Note: the PDK is modified. The flow below ran on IHP SG13G2 with a modified .lib file, in which the cells' delays, pin capacitances and power were randomly rescaled. The results are therefore not those of the original IHP SG13G2. The other PDK files (.lef, .gds, wire RC) are unchanged.

File: src/rtl/vga_timing_gen.sv
// VGA raster timing: free-running h/v counters plus one registered decode stage.
// Latency 1 enabled cycle counter->outputs; CE low freezes counters and every output.
module vga_timing_gen #(
  parameter int   H_ACTIVE = 640,
  parameter int   H_FP     = 16,
  parameter int   H_SYNC   = 96,
  parameter int   H_BP     = 48,
  parameter int   V_ACTIVE = 480,
  parameter int   V_FP     = 10,
  parameter int   V_SYNC   = 2,
  parameter int   V_BP     = 33,
  parameter logic HS_POL   = 1'b0,
  parameter logic VS_POL   = 1'b0,
  parameter int   HC_W     = 11,
  parameter int   VC_W     = 10
) (
  input  logic            PIX_CLK,
  input  logic            RST_N,
  input  logic            CE,
  output logic            HS,
  output logic            VS,
  output logic            DE,
  output logic [HC_W-1:0] HC,
  output logic [VC_W-1:0] VC,
  output logic            SOF,
  output logic            EOL
);

  localparam int H_TOTAL = H_ACTIVE + H_FP + H_SYNC + H_BP;
  localparam int V_TOTAL = V_ACTIVE + V_FP + V_SYNC + V_BP;

  localparam logic [HC_W-1:0] H_LAST   = HC_W'(H_TOTAL - 1);
  localparam logic [HC_W-1:0] H_ACT    = HC_W'(H_ACTIVE);
  localparam logic [HC_W-1:0] HS_FIRST = HC_W'(H_ACTIVE + H_FP);
  localparam logic [HC_W-1:0] HS_LAST  = HC_W'(H_ACTIVE + H_FP + H_SYNC - 1);
  localparam logic [VC_W-1:0] V_LAST   = VC_W'(V_TOTAL - 1);
  localparam logic [VC_W-1:0] V_ACT    = VC_W'(V_ACTIVE);
  localparam logic [VC_W-1:0] VS_FIRST = VC_W'(V_ACTIVE + V_FP);
  localparam logic [VC_W-1:0] VS_LAST  = VC_W'(V_ACTIVE + V_FP + V_SYNC - 1);

  generate
    if (H_ACTIVE < 1 || H_FP < 1 || H_SYNC < 1 || H_BP < 1 ||
        V_ACTIVE < 1 || V_FP < 1 || V_SYNC < 1 || V_BP < 1) begin : g_bad_region
      $error("vga_timing_gen: every timing region must be at least 1 wide");
    end
    if ((H_TOTAL - 1) >= (1 << HC_W) || (V_TOTAL - 1) >= (1 << VC_W)) begin : g_bad_width
      $error("vga_timing_gen: counter width too small for the configured totals");
    end
  endgenerate

  logic [HC_W-1:0] h;
  logic [VC_W-1:0] v;
  logic            h_wrap;
  logic            h_active;
  logic            v_active;
  logic            h_sync;
  logic            v_sync;

  always_comb begin
    h_wrap   = (h == H_LAST);
    h_active = (h < H_ACT);
    v_active = (v < V_ACT);
    h_sync   = (h >= HS_FIRST) && (h <= HS_LAST);
    v_sync   = (v >= VS_FIRST) && (v <= VS_LAST);
  end

  always_ff @(posedge PIX_CLK or negedge RST_N) begin
    if (!RST_N) begin
      h <= '0;
      v <= '0;
    end else if (CE) begin
      if (h_wrap) begin
        h <= '0;
        v <= (v == V_LAST) ? '0 : v + VC_W'(1);
      end else begin
        h <= h + HC_W'(1);
      end
    end
  end

  // Outputs decode the pre-edge counter value, so they trail h/v by one enabled cycle.
  always_ff @(posedge PIX_CLK or negedge RST_N) begin
    if (!RST_N) begin
      HC  <= '0;
      VC  <= '0;
      DE  <= 1'b0;
      SOF <= 1'b0;
      EOL <= 1'b0;
      HS  <= ~HS_POL;
      VS  <= ~VS_POL;
    end else if (CE) begin
      HC  <= h;
      VC  <= v;
      DE  <= h_active && v_active;
      SOF <= (h == '0) && (v == '0);
      EOL <= h_wrap;
      HS  <= h_sync ? HS_POL : ~HS_POL;
      // VS moves only at line start so it is edge-aligned with HS/DE at pixel 0.
      if (h == '0) begin
        VS <= v_sync ? VS_POL : ~VS_POL;
      end
    end
  end

endmodule

File: config.mk
export PLATFORM = ihp-sg13g2
export DESIGN_NAME = vga_timing_gen
export DESIGN_NICKNAME = d
export VERILOG_FILES = /design/src/rtl/vga_timing_gen.sv
export SDC_FILE = /design/constraint.sdc
export NUM_CORES = 1
export LEC_CHECK = 0
export BUFFER_PORTS_ARGS = -buffer_cell sg13g2_buf_2
export CAP_MARGIN = 20
export CORE_UTILIZATION = 35
export DETAILED_ROUTE_END_ITERATION = 16
export LIB_FILES = /design/modified/sg13g2_stdcell_typ_1p20V_25C.lib
export PLACE_DENSITY = 0.62
export RECOVER_POWER = 100
export SETUP_SLACK_MARGIN = 0.2
export SLEW_MARGIN = 10
export SYNTH_ARGS = -nofsm -noshare
export SYNTH_HDL_FRONTEND = slang
export SYNTH_SLANG_ARGS = --single-unit
File: constraint.sdc
create_clock -name PIX_CLK -period 1.64 [get_ports PIX_CLK]
set_input_delay 0.164 -clock PIX_CLK [delete_from_list [all_inputs] [get_ports PIX_CLK]]
set_output_delay 0.164 -clock PIX_CLK [all_outputs]
set_load 0.01 [all_outputs]
File: ihp-sg13g2_excerpts/config.mk
# Some lines of ihp-sg13g2/config.mk
# A value set with ?= is a default, which the design's own settings replace.
export DONT_USE_CELLS += \
sg13g2_lgcp_1 \
sg13g2_sighold \
sg13g2_slgcp_1 \
sg13g2_dfrbp_2
export IO_PLACER_V ?= Metal2
export IO_PLACER_H ?= Metal3
export CORE_MARGIN ?= 17.5
export PLACE_DENSITY ?= 0.65
export MIN_ROUTING_LAYER    ?= Metal2
export MAX_ROUTING_LAYER    ?= Metal5
File: ihp-sg13g2_excerpts/tech.lef
# Some lines of ihp-sg13g2/lef/sg13g2_tech.lef
LAYER Metal2
  TYPE ROUTING ;
  DIRECTION VERTICAL ;
  PITCH 0.48 ;
  WIDTH 0.20 ;
END Metal2
LAYER Metal3
  TYPE ROUTING ;
  DIRECTION HORIZONTAL ;
  PITCH 0.42 ;
  WIDTH 0.20 ;
END Metal3
LAYER Metal4
  TYPE ROUTING ;
  DIRECTION VERTICAL ;
  PITCH 0.48 ;
  WIDTH 0.20 ;
END Metal4
LAYER Metal5
  TYPE ROUTING ;
  DIRECTION HORIZONTAL ;
  PITCH 0.42 ;
  WIDTH 0.20 ;
END Metal5
# Some lines of ihp-sg13g2/lef/sg13g2_stdcell.lef
SITE CoreSite
  CLASS CORE ;
  SIZE 0.48 BY 3.78 ;
END CoreSite
File: ihp-sg13g2_excerpts/setRC.tcl
# Some lines of ihp-sg13g2/setRC.tcl
# kohm/um and pF/um, for estimates until the routed wires are extracted.
set_layer_rc -layer Metal2 -resistance 2.53519E-03 -capacitance 1.69121E-04
set_layer_rc -layer Metal3 -resistance 1.54329E-03 -capacitance 1.82832E-04
set_layer_rc -layer Metal4 -resistance 6.31424E-04 -capacitance 1.66454E-04
set_layer_rc -layer Metal5 -resistance 6.84051E-04 -capacitance 8.57431E-05
set_wire_rc -signal -resistance 2.07259E-03 -capacitance 1.73072E-04
set_wire_rc -clock -resistance 2.48603E-03 -capacitance 1.44812E-04
File: ihp-sg13g2_excerpts/modified/cells.lib
/* Modified .lib (not the original IHP SG13G2 values) */
/* An excerpt, not the whole library; the values are the modified ones that the flow read. Cells:
   for some kinds of gate, the type with the most instances after synthesis. It also covers part of
   the worst setup path after synthesis. Delay tables are given for some arcs of that path, cut to
   the rows and columns near its slews and loads. Where several tables fit an arc's edges, the
   slowest sets its delay; tables that set no delay on this path are left out. Further tables are
   examples, with their first few index points only. Other cells, attributes and tables are omitted.
   */
/* /design/modified/sg13g2_stdcell_typ_1p20V_25C.lib (modified) */
library (sg13g2_stdcell_typ_1p20V_25C) {
  delay_model : table_lookup;
  capacitive_load_unit (1,pf);
  leakage_power_unit : "1pW";
  time_unit : "1ns";
  voltage_unit : "1V";
  input_threshold_pct_fall : 50;
  input_threshold_pct_rise : 50;
  nom_voltage : 1.2;
  output_threshold_pct_fall : 50;
  output_threshold_pct_rise : 50;
  slew_lower_threshold_pct_fall : 20;
  slew_lower_threshold_pct_rise : 20;
  slew_upper_threshold_pct_fall : 80;
  slew_upper_threshold_pct_rise : 80;
  power_lut_template (POWER_7x7ds1) {
    variable_1 : input_transition_time;
    variable_2 : total_output_net_capacitance;
  }
  lu_table_template (TIMING_DELAY_7x7ds1) {
    variable_1 : input_net_transition;
    variable_2 : total_output_net_capacitance;
  }
  power_lut_template (passive_POWER_7x1ds1) {
    variable_1 : input_transition_time;
  }
  cell (sg13g2_a21oi_1) {
    area : 9.072;
    cell_leakage_power : 208.348;
    pin (Y) {
      direction : "output";
      function : "!((A1*A2)+B1)";
      timing () {
        related_pin : "A1";
        timing_sense : negative_unate;
        timing_type : combinational;
        cell_rise (TIMING_DELAY_7x7ds1) {
          index_1 ("0.0186, 0.0966, 0.174");
          index_2 ("0.001, 0.0234, 0.039");
          values ( \
            "0.0764636, 0.291286, 0.43804", \
            "0.118416, 0.344194, 0.491639", \
            "0.141381, 0.388677, 0.537998" \
          );
        }
      }
    }
    pin (A1) {
      direction : "input";
      capacitance : 0.00295364;
    }
    pin (A2) {
      direction : "input";
      capacitance : 0.0029885;
    }
    pin (B1) {
      direction : "input";
      capacitance : 0.00282072;
    }
  }
  cell (sg13g2_and4_1) {
    area : 14.5152;
    cell_leakage_power : 183.81;
    pin (X) {
      direction : "output";
      function : "(A*B*C*D)";
      timing () {
        related_pin : "B";
        timing_sense : positive_unate;
        timing_type : combinational;
        cell_rise (TIMING_DELAY_7x7ds1) {
          index_1 ("0.0186, 0.0966, 0.174");
          index_2 ("0.001, 0.0234");
          values ( \
            "0.209236, 0.345707", \
            "0.257555, 0.394494", \
            "0.296118, 0.435453" \
          );
        }
      }
    }
    pin (A) {
      direction : "input";
      capacitance : 0.00239347;
    }
    pin (B) {
      direction : "input";
      capacitance : 0.00252075;
    }
    pin (C) {
      direction : "input";
      capacitance : 0.0025161;
    }
    pin (D) {
      direction : "input";
      capacitance : 0.00252414;
    }
  }
  cell (sg13g2_buf_1) {
    area : 7.2576;
    cell_leakage_power : 150.031;
    pin (X) {
      direction : "output";
      function : "A";
    }
    pin (A) {
      direction : "input";
      capacitance : 0.00255763;
    }
  }
  cell (sg13g2_buf_4) {
    area : 14.5152;
    pin (X) {
      direction : "output";
      function : "A";
      timing () {
        related_pin : "A";
        timing_sense : positive_unate;
        timing_type : combinational;
        cell_fall (TIMING_DELAY_7x7ds1) {
          index_1 ("0.0186, 0.0966, 0.174, 0.3294");
          index_2 ("0.001, 0.0936, 0.156");
          values ( \
            "0.0686891, 0.139311, 0.178265", \
            "0.10983, 0.181561, 0.220688", \
            "0.136978, 0.211003, 0.250095", \
            "0.175608, 0.254962, 0.294189" \
          );
        }
      }
    }
    pin (A) {
      direction : "input";
      capacitance : 0.00418343;
    }
  }
  cell (sg13g2_dfrbpq_1) {
    area : 48.9888;
    cell_leakage_power : 699.407;
    pin (Q) {
      direction : "output";
      function : "IQ";
      timing () {
        related_pin : "CLK";
        timing_sense : non_unate;
        timing_type : rising_edge;
        cell_rise (TIMING_DELAY_7x7ds1) {
          index_1 ("0.0186, 0.0966");
          index_2 ("0.001, 0.0234");
          values ( \
            "0.271983, 0.385507", \
            "0.337356, 0.451881" \
          );
        }
      }
    }
    pin (CLK) {
      direction : "input";
      capacitance : 0.00243732;
      internal_power () {
        rise_power (passive_POWER_7x1ds1) {
          index_1 ("0.0186, 0.0966, 0.174");
          values ( \
            "0.0082851, 0.00799537, 0.00801517" \
          );
        }
      }
    }
    pin (D) {
      direction : "input";
      capacitance : 0.00124927;
    }
    pin (RESET_B) {
      direction : "input";
      capacitance : 0.00447626;
    }
    ff (IQ,IQN) {
      clear : "RESET_B'";
      clocked_on : "CLK";
      next_state : "D";
    }
  }
  cell (sg13g2_inv_1) {
    area : 5.4432;
    cell_leakage_power : 88.2045;
    pin (Y) {
      direction : "output";
      function : "!(A)";
      timing () {
        related_pin : "A";
        timing_sense : negative_unate;
        timing_type : combinational;
        cell_rise (TIMING_DELAY_7x7ds1) {
          index_1 ("0.0186, 0.0966");
          index_2 ("0.001, 0.0234");
          values ( \
            "0.0294075, 0.121403", \
            "0.0569618, 0.182152" \
          );
        }
      }
    }
    pin (A) {
      direction : "input";
      capacitance : 0.00212191;
    }
  }
  cell (sg13g2_mux2_1) {
    area : 18.144;
    cell_leakage_power : 357.192;
    pin (X) {
      direction : "output";
      function : "(!S*A0)+(S*A1)";
      timing () {
        related_pin : "A0";
        timing_sense : positive_unate;
        timing_type : combinational;
        cell_rise (TIMING_DELAY_7x7ds1) {
          index_1 ("0.0186, 0.0966, 0.174");
          index_2 ("0.001, 0.0234, 0.039");
          values ( \
            "0.1112, 0.2106, 0.27308", \
            "0.161187, 0.261055, 0.32367", \
            "0.195202, 0.296327, 0.359144" \
          );
        }
      }
      internal_power () {
        related_pin : "S";
        rise_power (POWER_7x7ds1) {
          index_1 ("0.0186, 0.0966, 0.174");
          index_2 ("0.001, 0.0234, 0.039");
          values ( \
            "0.00771525, 0.00803876, 0.00806214", \
            "0.00763762, 0.00794472, 0.00799436", \
            "0.0076111, 0.00785802, 0.00791038" \
          );
        }
      }
    }
    pin (A0) {
      direction : "input";
      capacitance : 0.00211322;
    }
    pin (A1) {
      direction : "input";
      capacitance : 0.0021923;
    }
    pin (S) {
      direction : "input";
      capacitance : 0.00383824;
    }
  }
  cell (sg13g2_nand3_1) {
    area : 9.072;
    cell_leakage_power : 119.443;
    pin (Y) {
      direction : "output";
      function : "!(A*B*C)";
      timing () {
        related_pin : "C";
        timing_sense : negative_unate;
        timing_type : combinational;
        cell_fall (TIMING_DELAY_7x7ds1) {
          index_1 ("0.0186, 0.0966");
          index_2 ("0.001, 0.0234");
          values ( \
            "0.0765825, 0.257967", \
            "0.111076, 0.299842" \
          );
        }
      }
    }
    pin (A) {
      direction : "input";
      capacitance : 0.00215983;
    }
    pin (B) {
      direction : "input";
      capacitance : 0.00225712;
    }
    pin (C) {
      direction : "input";
      capacitance : 0.00223438;
    }
  }
  cell (sg13g2_nor3_1) {
    area : 9.072;
    cell_leakage_power : 122.658;
    pin (Y) {
      direction : "output";
      function : "!(A+B+C)";
    }
    pin (A) {
      direction : "input";
      capacitance : 0.00286043;
    }
    pin (B) {
      direction : "input";
      capacitance : 0.00287115;
    }
    pin (C) {
      direction : "input";
      capacitance : 0.00275382;
    }
  }
  cell (sg13g2_nor4_2) {
    area : 21.7728;
    pin (Y) {
      direction : "output";
      function : "!(A+B+C+D)";
      timing () {
        related_pin : "B";
        timing_sense : negative_unate;
        timing_type : combinational;
        cell_rise (TIMING_DELAY_7x7ds1) {
          index_1 ("0.0186, 0.0966");
          index_2 ("0.001, 0.0468, 0.078");
          values ( \
            "0.141515, 0.507008, 0.752412", \
            "0.175257, 0.542518, 0.788412" \
          );
        }
      }
    }
    pin (A) {
      direction : "input";
      capacitance : 0.00547094;
    }
    pin (B) {
      direction : "input";
      capacitance : 0.0054313;
    }
    pin (C) {
      direction : "input";
      capacitance : 0.00538846;
    }
    pin (D) {
      direction : "input";
      capacitance : 0.00525727;
    }
  }
  cell (sg13g2_o21ai_1) {
    area : 9.072;
    cell_leakage_power : 164.632;
    pin (Y) {
      direction : "output";
      function : "!((A1+A2)*B1)";
      timing () {
        related_pin : "A1";
        timing_sense : negative_unate;
        timing_type : combinational;
        cell_rise (TIMING_DELAY_7x7ds1) {
          index_1 ("0.0186, 0.0966, 0.174");
          index_2 ("0.001, 0.0234");
          values ( \
            "0.0735256, 0.24599", \
            "0.104883, 0.281635", \
            "0.125272, 0.312142" \
          );
        }
      }
    }
    pin (A1) {
      direction : "input";
      capacitance : 0.00340527;
    }
    pin (A2) {
      direction : "input";
      capacitance : 0.00337401;
    }
    pin (B1) {
      direction : "input";
      capacitance : 0.00324173;
    }
  }
  cell (sg13g2_or4_1) {
    area : 14.5152;
    cell_leakage_power : 250.7;
    pin (X) {
      direction : "output";
      function : "(A+B+C+D)";
      timing () {
        related_pin : "A";
        timing_sense : positive_unate;
        timing_type : combinational;
        cell_rise (TIMING_DELAY_7x7ds1) {
          index_1 ("0.0186, 0.0966");
          index_2 ("0.001, 0.0234");
          values ( \
            "0.101325, 0.205787", \
            "0.165945, 0.270177" \
          );
        }
      }
    }
    pin (A) {
      direction : "input";
      capacitance : 0.00232906;
    }
    pin (B) {
      direction : "input";
      capacitance : 0.00224744;
    }
    pin (C) {
      direction : "input";
      capacitance : 0.00221795;
    }
    pin (D) {
      direction : "input";
      capacitance : 0.00214406;
    }
  }
  cell (sg13g2_xnor2_1) {
    area : 14.5152;
    cell_leakage_power : 206.453;
    pin (Y) {
      direction : "output";
      function : "!(A^B)";
      internal_power () {
        related_pin : "B";
        rise_power (POWER_7x7ds1) {
          index_1 ("0.0186, 0.0966");
          index_2 ("0.001, 0.0234, 0.039");
          values ( \
            "0.00445461, 0.0044361, 0.00433503", \
            "0.00426578, 0.00435407, 0.00433261" \
          );
        }
      }
    }
    pin (A) {
      direction : "input";
      capacitance : 0.00612775;
    }
    pin (B) {
      direction : "input";
      capacitance : 0.00554626;
    }
  }
  cell (sg13g2_xor2_1) {
    area : 14.5152;
    pin (X) {
      direction : "output";
      function : "(A^B)";
      timing () {
        related_pin : "B";
        timing_sense : positive_unate;
        timing_type : combinational;
        when : "!A";
        cell_rise (TIMING_DELAY_7x7ds1) {
          index_1 ("0.0966, 0.174, 0.3294");
          index_2 ("0.001, 0.0234, 0.039");
          values ( \
            "0.130596, 0.291308, 0.401545", \
            "0.156786, 0.317591, 0.427814", \
            "0.195452, 0.356652, 0.467138" \
          );
        }
      }
    }
    pin (A) {
      direction : "input";
      capacitance : 0.00626234;
    }
    pin (B) {
      direction : "input";
      capacitance : 0.00559781;
    }
  }
}
(results with the modified .lib)
* Yosys cells after proc, flatten, opt, wreduce, memory -nomap -nowiden
Cells that the tools add are included.
Cells by class: add/sub/neg operators 2, magnitude comparators 6, eq/ne operators 2, multiplexer cells 4, reduce and logical (&&, ||, !) cells 8
Operators by type and width (number):
- adder 11 x 1 -> 11 bit, second input constant | 1
- equality test 11 x 10 -> 1 bit, second input constant | 1
- greater-or-equal comparator 11 x 10 -> 1 bit, second input constant | 1
- less-or-equal comparator 11 x 10 -> 1 bit, second input constant | 1
- logical NOT 11 bit | 1
- < comparator 11 x 10 -> 1 bit, second input constant | 1
- two-way mux 11 bit | 1
- adder 10 x 1 -> 10 bit, second input constant | 1
- equality test 10 bit, second input constant | 1
- greater-or-equal comparator 10 x 9 -> 1 bit, second input constant | 1
- less-or-equal comparator 10 x 9 -> 1 bit, second input constant | 1
- logical NOT 10 bit | 1
- < comparator 10 x 9 -> 1 bit, second input constant | 1
- two-way mux 10 bit | 1
- logical AND 1 bit | 4
- AND reduction 2 bit | 2
- two-way mux 1 bit | 2
Word-level totals: register bits after elaboration 47, output and inout bits 26

* Logic depth before layout (Yosys ltp)
depth in word-level cells 3, gate-level depth with buffers 7, gate-level depth less buffers 4

* Worst setup path before layout
OpenSTA, ideal clock, no wires.
kind register -> register, start register h[1], end register v[8], setup time 0.222 ns, arrival time 1.400 ns, path slack 0.018 ns, cell stages (with the launch flop) 7, buffers on the path 2, path through dfrbpq_1 > and4_1 > buf_2 > nand3_1 > buf_4 > nor4_2 > xor2_1
Between the ends: longest elaborated chain between the ends 2
Ends and longest elaborated chain:
- start, declared | RTL line 51 | logic [HC_W-1:0] h;
- start signal, assigned | RTL line 76 | h <= h + HC_W'(1);
- equality test 11 x 10 -> 1 bit | RTL line 60 | h_wrap = (h == H_LAST);
- AND reduction 2 bit (no source line)
- end signal, assigned | RTL line 74 | v <= (v == V_LAST) ? '0 : v + VC_W'(1);
- end, declared | RTL line 52 | logic [VC_W-1:0] v;
Every way passes these cells. A chain may end at the register's enable or synchronous reset.

* Final worst setup path
start register h[1], end register v[1]
Same word-level chain as after synthesis.

* The excerpt's cells in the synthesized netlist
Cells by type:
- dfrbpq_1 | number 47, total area 2302.5 um^2
- mux2_1 | number 22, total area 399.2 um^2
- nand3_1 | number 12, total area 108.9 um^2
- inv_1 | number 12, total area 65.3 um^2
- o21ai_1 | number 10, total area 90.7 um^2
- xnor2_1 | number 9, total area 130.6 um^2
- nor3_1 | number 9, total area 81.6 um^2
- xor2_1 | number 6, total area 87.1 um^2
- buf_1 | number 4, total area 29.0 um^2
- and4_1 | number 3, total area 43.5 um^2
- a21oi_1 | number 3, total area 27.2 um^2
- nor4_2 | number 2, total area 43.5 um^2
- buf_4 | number 1, total area 14.5 um^2
- or4_1 | number 1, total area 14.5 um^2
- types not in the excerpt (12) | number 38, total area 366.4 um^2
- all cells | number 179, total area 3804.7 um^2

* Cell delays on the worst setup path before layout
OpenSTA, ideal clock, no wires.
Launch: kind register -> register, clock arrival at the launching flip-flop 0.0000 ns
Arcs:
- dfrbpq_1 | arc CLK -> Q, edges rise -> rise, input slew 0.0000 ns, load capacitance 0.0161 pF, cell delay 0.3329 ns
- and4_1 | arc B -> X, edges rise -> rise, input slew 0.1309 ns, load capacitance 0.0030 pF, cell delay 0.2870 ns
- buf_2 | arc A -> X, edges rise -> rise, input slew 0.0666 ns, load capacitance 0.0176 pF, cell delay 0.1153 ns
- nand3_1 | arc C -> Y, edges rise -> fall, input slew 0.0537 ns, load capacitance 0.0091 pF, cell delay 0.1588 ns
- buf_4 | arc A -> X, edges fall -> fall, input slew 0.1619 ns, load capacitance 0.0350 pF, cell delay 0.1598 ns
- nor4_2 | arc B -> Y, edges fall -> rise, input slew 0.0504 ns, load capacitance 0.0057 pF, cell delay 0.1927 ns
- xor2_1 | arc B -> X, edges rise -> rise, input slew 0.1586 ns, load capacitance 0.0012 pF, cell delay 0.1533 ns
At the end point: arrival time 1.3997 ns, required time 1.4177 ns, path slack 0.0180 ns

(results with the modified .lib)
==> flow_summary.toml <==
[cts]
numClockSinks = 47
ctsHoldBuffers = 0
cts_root_buf = "buf_4"
cts_made_buffers = 9
htree_levels = 3
clk_pin_slew_ns = 0.05
clockBufferDepth = 2
clkLatencyLatePin_ns = 0.27
cts_tree = "done"

[power_and_ir_drop]
p_leak_nw = 411.1
ir_drop_uv = 5155
cellPowerDensity_mw_per_mm2 = 535.6

[floorplan]
start_util = 0.3596
ioPinCount = 29
die_x_um = 139.3
core_sq_mm = 0.01058
die_h_um = 139.3
taps = 0
fp.dieArea_sq_mm = 0.01939
rows = 27

[global_routing]
grt_pass1_wl_mm = 10.20
grt_util_all_layers = 0.04768
grt_max_degree = 9
antenna_found_initial = 0
grt_pass1_vias = 1594
gr-total-overflow = 0

[timing]
drv_fanout = 0
worst_pin_slew_ns = 0.2541
finalClockSkew_ns = 0.007947
setup_viol = 2
setup_ws_ns = -0.02604
slew_headroom = 0.8986
finalHoldViolCount = 0
hold_ws_ns = 0.2649
finalCritPeriodShare = 1.016
finalCriticalPeriod_ns = 1.666
rsz0062_at_grt = "yes"
maxSlewViolCount = 0
fmax_mhz = 600.2

[synth]
yosys.area.top_type = "dfrbpq_1"
synth_warnings = 1
ys_seq_area_frac = 0.6052
synth.area.top_cells = "dfrbpq_1 61%, mux2_1 10%, xnor2_1 3.4%, nand3_1 2.9%, o21ai_1 2.4%"
ys_ff_latch = 47
synth_top_area_share = 0.6052
syn_area_sq_mm = 0.003805
syn-num-nets = 182
syn_area_per_cell_sq_um = 21.26
synthCells = 179
synth_cell_types = 26

[critical_path]
required_ns = 1.71
crit_arrival_ns = 1.73
worstSetupPathType = "reg -> reg"
startpoint_type = "flop"
end_kind = "flop"
crit_fanout = 5

[layout]
fill_cells = 629
area_delta_synth_final_pct = 22.56
drive_gt1_frac = 0.2519
antenna_cells = 0
finalCoreUtilization = 0.4407
stdcell_area_sq_mm = 0.004663
nets = 269

[placement]
postPlaceCellArea_sq_mm = 0.004267
port_buffers = 28
dpl.hpwl_mm = 4.774
gp_congestion = 0.4525

[route]
via_count = 1566
drc = 0
vias_per_cell = 5.800
drtIter0Drc = 73
totalWireLength_mm = 6.679
ant_nets = 0
wl_per_cell_um = 24.74
dr.pass1.iters = 4

[worst_hold_path]
hold_class = "in -> reg"

[job]
drv_cap = 0

[status]
status = "finished, violations left"
violations = "negative setup slack"
## area by class of cell
type / count / area [sq um] / share of cell area
Sequential cell: 47 / 2312 / 0.4957
Multi-Input combinational cell: 112 / 1415 / 0.3035
Timing Repair Buffer: 84 / 705.8 / 0.1514
Clock buffer: 10 / 137.9 / 0.02957
Inverter: 12 / 65.32 / 0.01401
Clock inverter: 5 / 27.22 / 0.005837
## layout by cell type, fill, tap and decap left out, types with 2 or more instances in the layout
| cell type | Yosys | routed |
|---|---|---|
| nand2_1 | 8 | 6 |
| a21oi_1 | 3 | 2 |
| nor4_2 | 2 | 3 |
| buf_4 | 1 | 11 |
| dfrbpq_2 | 0 | 5 |
| xnor2_1 | 9 | 9 |
| nand2_2 | 0 | 2 |
| a22oi_1 | 2 | 2 |
| and4_2 | 0 | 2 |
| nor4_1 | 3 | 2 |
| o21ai_1 | 10 | 10 |
| buf_2 | 2 | 36 |
| nand3_1 | 12 | 12 |
| nor2_2 | 0 | 2 |
| nor2_1 | 7 | 5 |
| buf_1 | 4 | 46 |
| dfrbpq_1 | 47 | 42 |
| nor3_2 | 0 | 4 |
| nand4_1 | 8 | 8 |
| nor3_1 | 9 | 5 |
| inv_1 | 12 | 17 |
| mux2_1 | 22 | 22 |
| xor2_1 | 6 | 6 |
| and2_1 | 2 | 2 |
## stage by stage
stage                     setup slack (ns)   TNS (ns)  power [mW]  instances
after detailed placement          -0.04202   -0.04202       1.970        236
after global placement            -0.01200   -0.01200       1.966        236
after global routing               -0.1146    -0.5296       2.629        270
after floorplan                    0.06351          0       1.733        179
after CTS                        -0.003292  -0.005966       2.460        260
final                             -0.02604   -0.03928       2.498        270
## worst paths after layout
kind                            slack [ns]  depth (start not counted)         startpoint                 to
min in group asynchronous             0.32                          1              RST_N   h[8]$_DFFE_PN0P_
worst min-delay path                  0.26                          3                 CE     DE$_DFFE_PN0P_
worst min register to register        0.48                          2  HC[0]$_DFFE_PN0P_  HC[0]$_DFFE_PN0P_
worst max-delay path                 -0.03                          5   h[1]$_DFFE_PN0P_   v[1]$_DFFE_PN0P_
worst max register to register       -0.03                          5   h[1]$_DFFE_PN0P_   v[1]$_DFFE_PN0P_
max in group asynchronous             0.83                          3              RST_N  HC[4]$_DFFE_PN0P_
## per-layer routing
metal	wire length, um	vias to the layer above	global-route usage
Metal1	-	843	-
Metal2	3536	700	0.1143
Metal3	3065	23	0.07980
Metal4	78	0	0.0007236
Metal5	0	-	0
## report_power, final
part	switching (mW)	internal [mW]	total, mW
Clock	0.242	0.220	0.462
Combinational	0.327	0.258	0.586
Sequential	0.0864	1.36	1.45
## sequential cells by signal (all words and copies together) (netlist names)
| register | cells |
|---|---|
| v | 10 |
| HS | 1 |
| EOL | 1 |
| VS | 1 |
| h | 11 |
| SOF | 1 |
| HC | 11 |
| VC | 10 |
| DE | 1 |
## critical path: stages (launching register included)
cell and delay, ns:
dfrbpq_2 0.33, and4_2 0.36, and3_2 0.34, buf_2 0.13, nand3_1 0.15, xnor2_1 0.15
## kinds of logic (layout without fill, tap and decap cells)
group / after synthesis / in the layout / share of synthesized area
AOI/OAI and AO/OA: 16 / 16 / 0.04004
muxes: 22 / 22 / 0.1049
and+or+nand+nor: 59 / 59 / 0.1531
xor gates and xnor gates: 15 / 15 / 0.05723
DFF: 47 / 47 / 0.6052
buffers and inverters: 20 / 111 / 0.03958
## synthesized netlist by cell type
cell and number:
dfrbpq_1 47, mux2_1 22, inv_1 12, nand3_1 12
o21ai_1 10, nor3_1 9, xnor2_1 9, nand2_1 8
nand4_1 8, nor2_1 7, xor2_1 6, buf_1 4
a21oi_1 3, and4_1 3, nor4_1 3, a22oi_1 2
and2_1 2, and3_1 2, buf_2 2, nor4_2 2
a21o_1 1, buf_4 1, buf_8 1, nand2b_1 1
nor2b_1 1, or4_1 1
## repair_timing
action / 4_1_cts / 5_1_grt
hold endpoints to repair: 0 / 0
setup buffers: 9 / 10
endpoints found under the setup margin: 16 / 20
resized for setup: 13 / 8
pin swaps: 15 / 10
No activity file was read; power rests on OpenSTA's default activity.
